## src/rtl/mem_block_master.sv

```systemverilog
// ---------------------------------------------------------------------------
// mem_block_master
//
// Load/store controller between the pipeline MEM stage and a word-organised
// data memory (2^ADDR_W x 32, registered read data).  Byte and halfword
// accesses at byte addresses become word accesses.  Sub-word stores use a
// read-modify-write cycle.  Loads are sign- or zero-extended.
//
// Ports
//   clk            system clock (memory reads on posedge, writes on negedge)
//   reset          synchronous active-high reset
//   req_valid      request present
//   req_ready      unit idle, request will be accepted on the next posedge
//   req_write      1 = store, 0 = load
//   req_size       00 byte, 01 half, 10 word, 11 reserved
//   req_signed     sign-extend loads
//   req_addr       byte address (ADDR_W+2 bits)
//   req_wdata      store data, right-aligned
//   resp_valid     one-cycle completion pulse
//   resp_err       misaligned / reserved-size request (valid with resp_valid)
//   resp_rdata     extended load data (valid with resp_valid)
//   mem_da         memory word address
//   mem_write_data merged write word (zero outside the write cycle)
//   mem_memread    memory read strobe
//   mem_memwrite   memory write strobe
//   mem_doa        memory read data, valid the cycle after a read strobe
// ---------------------------------------------------------------------------
module mem_block_master #(
   parameter int ADDR_W          = 12,
   parameter bit WORD_STORE_FAST = 1'b1
) (
   input  logic              clk,
   input  logic              reset,
   input  logic              req_valid,
   output logic              req_ready,
   input  logic              req_write,
   input  logic [1:0]        req_size,
   input  logic              req_signed,
   input  logic [ADDR_W+1:0] req_addr,
   input  logic [31:0]       req_wdata,
   output logic              resp_valid,
   output logic              resp_err,
   output logic [31:0]       resp_rdata,
   output logic [ADDR_W-1:0] mem_da,
   output logic [31:0]       mem_write_data,
   output logic              mem_memread,
   output logic              mem_memwrite,
   input  logic [31:0]       mem_doa
);

   localparam logic [1:0] SZ_BYTE = 2'b00;
   localparam logic [1:0] SZ_HALF = 2'b01;
   localparam logic [1:0] SZ_WORD = 2'b10;

   typedef enum logic [2:0] {
      S_IDLE = 3'd0,
      S_RD   = 3'd1,
      S_DATA = 3'd2,
      S_WR   = 3'd3,
      S_ERR  = 3'd4
   } state_t;

   state_t              r_state;
   state_t              w_state_next;

   logic                r_write;
   logic [1:0]          r_size;
   logic                r_signed;
   logic [ADDR_W+1:0]   r_addr;
   logic [31:0]         r_wdata;
   logic [31:0]         r_wbuf;

   logic                w_misaligned;
   logic [7:0]          w_doa_byte [4];
   logic [7:0]          w_lane_src [4];
   logic [3:0]          w_lane_sel;
   logic [31:0]         w_merged;
   logic [7:0]          w_byte;
   logic [15:0]         w_half;
   logic [31:0]         w_load_ext;

   // Request alignment check on the live request fields (used in IDLE only).
   always_comb begin
      w_misaligned = 1'b0;
      case (req_size)
         SZ_HALF: w_misaligned = req_addr[0];
         SZ_WORD: w_misaligned = (req_addr[1:0] != 2'b00);
         SZ_BYTE: w_misaligned = 1'b0;
         default: w_misaligned = 1'b1;
      endcase
   end

   // -------------------------------------------------------------------------
   // FSM: state register
   // -------------------------------------------------------------------------
   always_ff @(posedge clk) begin
      if (reset) begin
         r_state <= S_IDLE;
      end else begin
         r_state <= w_state_next;
      end
   end

   // -------------------------------------------------------------------------
   // FSM: next-state logic
   // -------------------------------------------------------------------------
   always_comb begin
      w_state_next = r_state;
      case (r_state)
         S_IDLE: begin
            if (req_valid) begin
               if (w_misaligned) begin
                  w_state_next = S_ERR;
               end else if (req_write && (req_size == SZ_WORD) && WORD_STORE_FAST) begin
                  w_state_next = S_WR;
               end else begin
                  w_state_next = S_RD;
               end
            end
         end
         // A word store in RMW mode still issues the read, but its data is
         // fully overwritten, so it goes straight to the write.
         S_RD:    w_state_next = (r_write && (r_size == SZ_WORD)) ? S_WR : S_DATA;
         S_DATA:  w_state_next = r_write ? S_WR : S_IDLE;
         S_WR:    w_state_next = S_IDLE;
         S_ERR:   w_state_next = S_IDLE;
         default: w_state_next = S_IDLE;
      endcase
   end

   // -------------------------------------------------------------------------
   // FSM: outputs (strobes are gated by reset so a reset cycle never writes)
   // -------------------------------------------------------------------------
   always_comb begin
      req_ready      = (r_state == S_IDLE);
      mem_memread    = (r_state == S_RD) && !reset;
      mem_memwrite   = (r_state == S_WR) && !reset;
      mem_write_data = 32'd0;
      if (r_state == S_WR) begin
         mem_write_data = (r_size == SZ_WORD) ? r_wdata : r_wbuf;
      end
   end

   assign mem_da = r_addr[ADDR_W+1:2];

   // -------------------------------------------------------------------------
   // Lane extraction and store merge
   // -------------------------------------------------------------------------
   for (genvar gi = 0; gi < 4; gi++) begin : g_lane
      assign w_doa_byte[gi] = mem_doa[8*gi +: 8];

      // Lane gi is overwritten by the store when it falls inside the
      // addressed byte/half/word.
      assign w_lane_sel[gi] = (r_size == SZ_WORD)
                            | ((r_size == SZ_HALF) && (r_addr[1] == ((gi >= 2) ? 1'b1 : 1'b0)))
                            | ((r_size == SZ_BYTE) && (r_addr[1:0] == 2'(gi)));

      // Store data is right-aligned, so it is replicated into every lane.
      assign w_lane_src[gi] = (r_size == SZ_BYTE) ? r_wdata[7:0] :
                              (r_size == SZ_HALF) ? r_wdata[8*(gi%2) +: 8] :
                                                    r_wdata[8*gi +: 8];

      assign w_merged[8*gi +: 8] = w_lane_sel[gi] ? w_lane_src[gi] : w_doa_byte[gi];
   end

   assign w_byte = w_doa_byte[r_addr[1:0]];
   assign w_half = r_addr[1] ? mem_doa[31:16] : mem_doa[15:0];

   always_comb begin
      w_load_ext = mem_doa;
      case (r_size)
         SZ_BYTE: w_load_ext = {{24{r_signed & w_byte[7]}}, w_byte};
         SZ_HALF: w_load_ext = {{16{r_signed & w_half[15]}}, w_half};
         default: w_load_ext = mem_doa;
      endcase
   end

   // -------------------------------------------------------------------------
   // Request latches, write buffer and response registers
   // -------------------------------------------------------------------------
   always_ff @(posedge clk) begin
      if (reset) begin
         r_write    <= 1'b0;
         r_size     <= 2'b00;
         r_signed   <= 1'b0;
         r_addr     <= '0;
         r_wdata    <= 32'd0;
         r_wbuf     <= 32'd0;
         resp_valid <= 1'b0;
         resp_err   <= 1'b0;
         resp_rdata <= 32'd0;
      end else begin
         resp_valid <= 1'b0;
         resp_err   <= 1'b0;
         case (r_state)
            S_IDLE: begin
               if (req_valid) begin
                  r_write  <= req_write;
                  r_size   <= req_size;
                  r_signed <= req_signed;
                  r_addr   <= req_addr;
                  r_wdata  <= req_wdata;
               end
            end
            S_DATA: begin
               if (r_write) begin
                  r_wbuf <= w_merged;
               end else begin
                  resp_valid <= 1'b1;
                  resp_rdata <= w_load_ext;
               end
            end
            S_WR: begin
               resp_valid <= 1'b1;
               resp_rdata <= 32'd0;
            end
            S_ERR: begin
               resp_valid <= 1'b1;
               resp_err   <= 1'b1;
               resp_rdata <= 32'd0;
            end
            default: ;
         endcase
      end
   end

endmodule

```

## config.mk

```make
export PLATFORM = ihp-sg13g2
export DESIGN_NAME = mem_block_master
export DESIGN_NICKNAME = d
export VERILOG_FILES = /design/src/rtl/mem_block_master.sv
export SDC_FILE = /design/constraint.sdc
export NUM_CORES = 1
export LEC_CHECK = 0
export BUFFER_PORTS_ARGS = -buffer_cell sg13g2_buf_2
export CAP_MARGIN = 20
export CORE_MARGIN = 20
export CORE_UTILIZATION = 61
export CTS_CLUSTER_SIZE = 6
export DETAILED_ROUTE_END_ITERATION = 8
export GPL_ROUTABILITY_DRIVEN = 0
export PLACE_DENSITY = 0.89
export SLEW_MARGIN = 20
export SYNTH_ARGS = -nofsm -noshare
export SYNTH_HDL_FRONTEND = slang
export SYNTH_SLANG_ARGS = --single-unit
```

## constraint.sdc

```tcl
create_clock -name clk -period 3.5 [get_ports clk]
set_clock_uncertainty 0.1 [all_clocks]
set_input_delay 0.35 -clock clk [delete_from_list [all_inputs] [get_ports clk]]
set_output_delay 0.35 -clock clk [all_outputs]
set_load 0.005 [all_outputs]
```

# == After elaboration in Yosys (flattened, before gate mapping) ==
# Index checks and enable logic that the tools add are counted.
# word_totals
in_bits,85
output_inout_bits,81
elab_cells,83
ff_bits,119
# classes
reduce_logical,21
n_lt_le_gt_ge,1
bitwise,10
eq_ne,13
muxes,28
# op_table
operator,count
$pmux 32 s2,2
$mux 32,3
$mux 8,11
$bmux 8 s2,1
$mux 16,1
$logic_and 1x1->1,10
$pmux 3 s3,1
$eq 2x2->1 const B,4
$eq 2x1->1 const B,3
$eq 3x2->1 const B,2
$logic_not 2->1,3
$mux 3,2
$or 1x1->1,6
$reduce_and 2->1,3
$mux 2,2
$ne 2x2->1 const B,2
$reduce_bool 2->1,2
$eq 3x1->1 const B,1
$eq 3x3->1 const B,1
$ge 3x3->1 const B,1
$logic_not 3->1,1
$mux 1,3
$not 2->3,1
$pmux 1 s3,1
other kinds (5),6

# == Depth between registers and ports, before layout ==
# depth
ltp_word,8
mapped_depth,9
depth_no_buf,4

# == Worst setup path before layout ==
# OpenSTA, ideal clock, no wires.
# synth_timing
path_type,input to register
start,in reset
end,reg resp_rdata[24]
t_arrival_ps,1202
setup_slack_ps,2077
path_buffers,5
path_stages,9
t_required_ps,3279
setup_time_ps,121
cell_sequence,buf_4 or2_1 buf_4 or3_1 buf_4 or4_1 buf_4 buf_8 nand3_1
# synth_lines
element,line_no,rtl
start: declaration,33,"input logic reset,"
end signal: assignment,210,resp_rdata <= w_load_ext;
end: declaration,43,"output logic [31:0] resp_rdata,"

# == Worst setup path after layout ==
# layout_timing
start,reg r_size[1]
end,out mem_write_data[2]
# layout_via
elab_chain_cells,3
# layout_rtl
element,line_no,rtl
start: declaration,67,logic [1:0] r_size;
start signal: assignment,199,r_size <= req_size;
$eq 2x2->1,140,mem_write_data = (r_size == SZ_WORD) ? r_wdata : r_wbuf;
$mux 32,140,
$mux 32,139,if (r_state == S_WR) begin
end: declaration,45,"output logic [31:0] mem_write_data,"
# Every way passes these cells.

==> impl_metrics.xml <==
<?xml version="1.0" encoding="UTF-8"?>
<metrics>
  <group name="global_routing">
    <metric name="grt_pass1_wl" unit="mm">51.1</metric>
    <metric name="grt_max_degree" unit="">17</metric>
    <metric name="total_global_routing_track_utilization" unit="%">13.0</metric>
    <metric name="number_of_global_route_vias_before_repair" unit="">7202</metric>
    <metric name="grt.metal4_usage" unit="%">1.10</metric>
    <metric name="grt.overflow.total" unit="">0</metric>
    <metric name="global_route_track_usage_on_metal3" unit="%">19.0</metric>
    <metric name="grtUsagemetal2" unit="%">33.9</metric>
    <metric name="grt_most_used_layer" unit="">Metal2</metric>
    <metric name="grt_antenna_before_repair" unit="">0</metric>
  </group>
  <group name="sta">
    <metric name="max_clock_freq" unit="MHz">459</metric>
    <metric name="final-max-slew-violation-count" unit="">0</metric>
    <metric name="max_slew.worst_pin.slew" unit="ns">0.457</metric>
    <metric name="final-hold-violation-count" unit="">0</metric>
    <metric name="setup_tns" unit="ns">0</metric>
    <metric name="rsz0062_at_grt" unit="">no</metric>
    <metric name="fin_crit" unit="ns">2.18</metric>
    <metric name="drv_fanout" unit="">1</metric>
    <metric name="slew_headroom" unit="%">81.8</metric>
    <metric name="whs" unit="ns">0.0544</metric>
    <metric name="final.period_utilization" unit="%">62.2</metric>
    <metric name="final-setup-viol-count" unit="">0</metric>
  </group>
  <group name="power">
    <metric name="max-vdd-ir-drop" unit="V">0.0105</metric>
    <metric name="power.density" unit="nW/um2">249</metric>
    <metric name="power.static_leakage" unit="nW">392</metric>
    <metric name="total_power" unit="W">0.00418</metric>
  </group>
  <group name="routing">
    <metric name="routed_wirelength" unit="mm">34.0</metric>
    <metric name="detail_route.first_pass.iterations" unit="">5</metric>
    <metric name="vias" unit="">7522</metric>
    <metric name="drt_iter0_drc" unit="">504</metric>
    <metric name="drcViolationCount" unit="">0</metric>
    <metric name="detail_route.vias_per_cell" unit="">6.18</metric>
    <metric name="antenna_violating_nets_post_route" unit="">0</metric>
    <metric name="routedWlPerCell" unit="um">27.9</metric>
  </group>
  <group name="die">
    <metric name="chipWidth" unit="um">187</metric>
    <metric name="die_h" unit="um">187</metric>
    <metric name="ioPinCount" unit="">166</metric>
    <metric name="floorplan.rows" unit="">38</metric>
    <metric name="initial_utilization" unit="%">62.3</metric>
    <metric name="floorplan_core_area" unit="um2">21000</metric>
    <metric name="well_tap_cell_count" unit="">0</metric>
    <metric name="dieArea" unit="um2">34800</metric>
  </group>
  <group name="clocking">
    <metric name="cts-buffers-inserted" unit="">49</metric>
    <metric name="cts.reportedPaths.clkPinSlew" unit="ns">0.02</metric>
    <metric name="clock_tree.root_cell" unit="">buf_8</metric>
    <metric name="postCtsResizedCells" unit="">0</metric>
    <metric name="clock_latency" unit="ns">0.36</metric>
    <metric name="cts_hold_buffers" unit="">0</metric>
    <metric name="clkSinkCount" unit="">119</metric>
    <metric name="cts_tree" unit="">done</metric>
    <metric name="htree_num_levels" unit="">5</metric>
    <metric name="cts_setup_buffers" unit="">0</metric>
    <metric name="max_root_sink_buffers" unit="">3</metric>
  </group>
  <group name="place">
    <metric name="portBuffers" unit="">165</metric>
    <metric name="hpwl" unit="mm">24.9</metric>
    <metric name="cell_area_reported_after_detailed_placement" unit="um2">15200</metric>
  </group>
  <group name="worst_setup_path">
    <metric name="criticalPathCategory" unit="">register to primary output</metric>
    <metric name="timing.critical_path.max_delay_family" unit="">buffers and inverters</metric>
    <metric name="required" unit="ns">3.05</metric>
    <metric name="critical_path.startpoint_type" unit="">register</metric>
    <metric name="cp_max_fo" unit="">8</metric>
    <metric name="path_cells" unit="">inv_2, nor2_1, buf_1, buf_1, nand2_1, a21oi_1, buf_2</metric>
    <metric name="cp.buffers_inverters" unit="">4</metric>
    <metric name="most_frequent_cp_cell" unit="">buf_1</metric>
    <metric name="max_stage_delay" unit="ns">0.27</metric>
    <metric name="worst_ep_arrival_time" unit="ns">1.73</metric>
    <metric name="slowest_cp_cell" unit="">dfrbpq_1</metric>
    <metric name="cp-end-kind" unit="">primary output</metric>
  </group>
  <group name="finish">
    <metric name="area_grow_syn2layout" unit="%">28.0</metric>
    <metric name="layout.filler_cells" unit="">838</metric>
    <metric name="fin_nets" unit="">1295</metric>
    <metric name="insertedDiodeCount" unit="">0</metric>
    <metric name="multi_input_area" unit="um2">6140</metric>
    <metric name="final_layout_size_suffix_gt1_share" unit="%">18.1</metric>
    <metric name="stdcell_area" unit="um2">16800</metric>
    <metric name="fin_util" unit="%">79.8</metric>
    <metric name="ff_latch_area" unit="um2">5830</metric>
  </group>
  <group name="synthesis">
    <metric name="synth.area.top_cells" unit="">dfrbpq_1 44%, nand2_1 10%, a21oi_1 7.1%, mux2_1 5.7%, nand3_1 4.6%</metric>
    <metric name="post_synth_instance_area" unit="um2">13100</metric>
    <metric name="synth_mux_area_share" unit="%">5.97</metric>
    <metric name="synth-xor-area-share" unit="%">0</metric>
    <metric name="main_combinational_cell_family_by_area_after_synthesis" unit="">simple AND/OR/NAND/NOR gates</metric>
    <metric name="yosys_most_used_dff" unit="">dfrbpq_1</metric>
    <metric name="synthesized_instance_count" unit="">884</metric>
    <metric name="synth-seq-cells" unit="">119</metric>
    <metric name="avgSynthCellArea" unit="um2">14.8</metric>
    <metric name="synth.yosys.seq_area_share" unit="%">44.5</metric>
    <metric name="yosysWarningCount" unit="">1</metric>
    <metric name="synth_largest_type_area_fraction" unit="%">44.5</metric>
    <metric name="synth_simple_gate_area_share" unit="%">28.6</metric>
    <metric name="synth_cell_types" unit="">33</metric>
    <metric name="yosysTopAreaCell" unit="">dfrbpq_1</metric>
    <metric name="synth-compound-area-share" unit="%">12.3</metric>
  </group>
  <group name="run">
    <metric name="number_of_max_capacitance_violations_reported" unit="">0</metric>
  </group>
  <group name="min_path">
    <metric name="worst_hold_path_type" unit="">primary input to register</metric>
  </group>
  <group name="run_status">
    <metric name="run_status" unit="">finished with violations</metric>
    <metric name="violations" unit="">fanout limit</metric>
  </group>
</metrics>
-- area by class of cell --
cell class / count / share of cell area (%)
multi-input combinational: 624 / 36.6
sequential: 119 / 34.8
timing repair buffer: 261 / 13.1
clock buffer: 49 / 8.97
tie: 119 / 5.15
inverter: 36 / 1.18
clock inverter: 9 / 0.292
-- cells in the mapped netlist (20+ instances only) --
cell,number
a21oi_1,103
and2_1,20
buf_1,59
buf_2,32
dfrbpq_1,119
inv_1,35
mux2_1,41
nand2_1,185
nand3_1,66
nand4_1,40
nor3_1,20
o21ai_1,29
-- power by group --
part	internal (W)	total, W	switching, W
Clock	0.00136	0.00192	0.000556
Sequential	0.00191	0.00194	0.0000360
Combinational	0.000126	0.000320	0.000194
-- per-stage QoR --
step           setup slack, ns  std cells
6_report                  1.32       1217
2_1_floorplan             2.08       1002
4_1_cts                   1.31       1217
5_1_grt                   1.17       1217
3_5_place_dp              1.76       1159
3_3_place_gp              1.81       1159
-- worst min-delay path, cell delays in order --
cell	delay, ns
buf_2	0.06
nand2_1	0.03
a21oi_1	0.05
-- kinds of logic after synthesis --
logic type             Yosys count
AOI/OAI and AO/OA              162
DFF                            119
other                            1
muxes                           42
and+or+nand+nor                420
buffers and inverters          140
-- placed cells by master, fill, tap and decap left out, types with 2 or more instances in the layout --
cell type	n
a22oi_1	2
nand3_1	66
nor2_1	17
or4_1	17
a21o_1	11
inv_1	44
tiehi	119
buf_2	165
buf_16	16
nor2_2	2
a221oi_1	16
and3_1	17
nand4_1	40
buf_8	33
nor2b_1	11
nand3b_1	13
mux2_1	41
nand2b_1	5
buf_1	96
a21oi_1	103
or2_1	3
and2_1	20
dfrbpq_1	119
nor3_1	20
nand2_1	185
o21ai_1	29
-- final timing paths --
check                                    from                end  slack, ns  cells after the start
worst max-delay path                r_size[1]  mem_write_data[2]       1.32                      7
worst min-delay path              req_addr[7]          r_addr[7]       0.05                      3
worst max register to register     r_state[1]         r_wbuf[16]       1.71                      7
worst min register to register  resp_rdata[6]      resp_rdata[6]       0.19                      2
-- flip-flops by register name, indices dropped and copies added, names as in the netlist --
| signal | count |
|---|---|
| r_wdata | 32 |
| resp_rdata | 32 |
| resp_valid | 1 |
| r_wbuf | 32 |
| r_signed | 1 |
| r_size | 2 |
| r_addr | 14 |
| r_write | 1 |
| r_state | 3 |
| resp_err | 1 |
-- routing by layer --
metal   wire [um]  vias up
Metal1          -     3684
Metal2      17100     3433
Metal3      14100      399
Metal4       2710        6
Metal5         25        -
(Power assumes the default switching activity.)
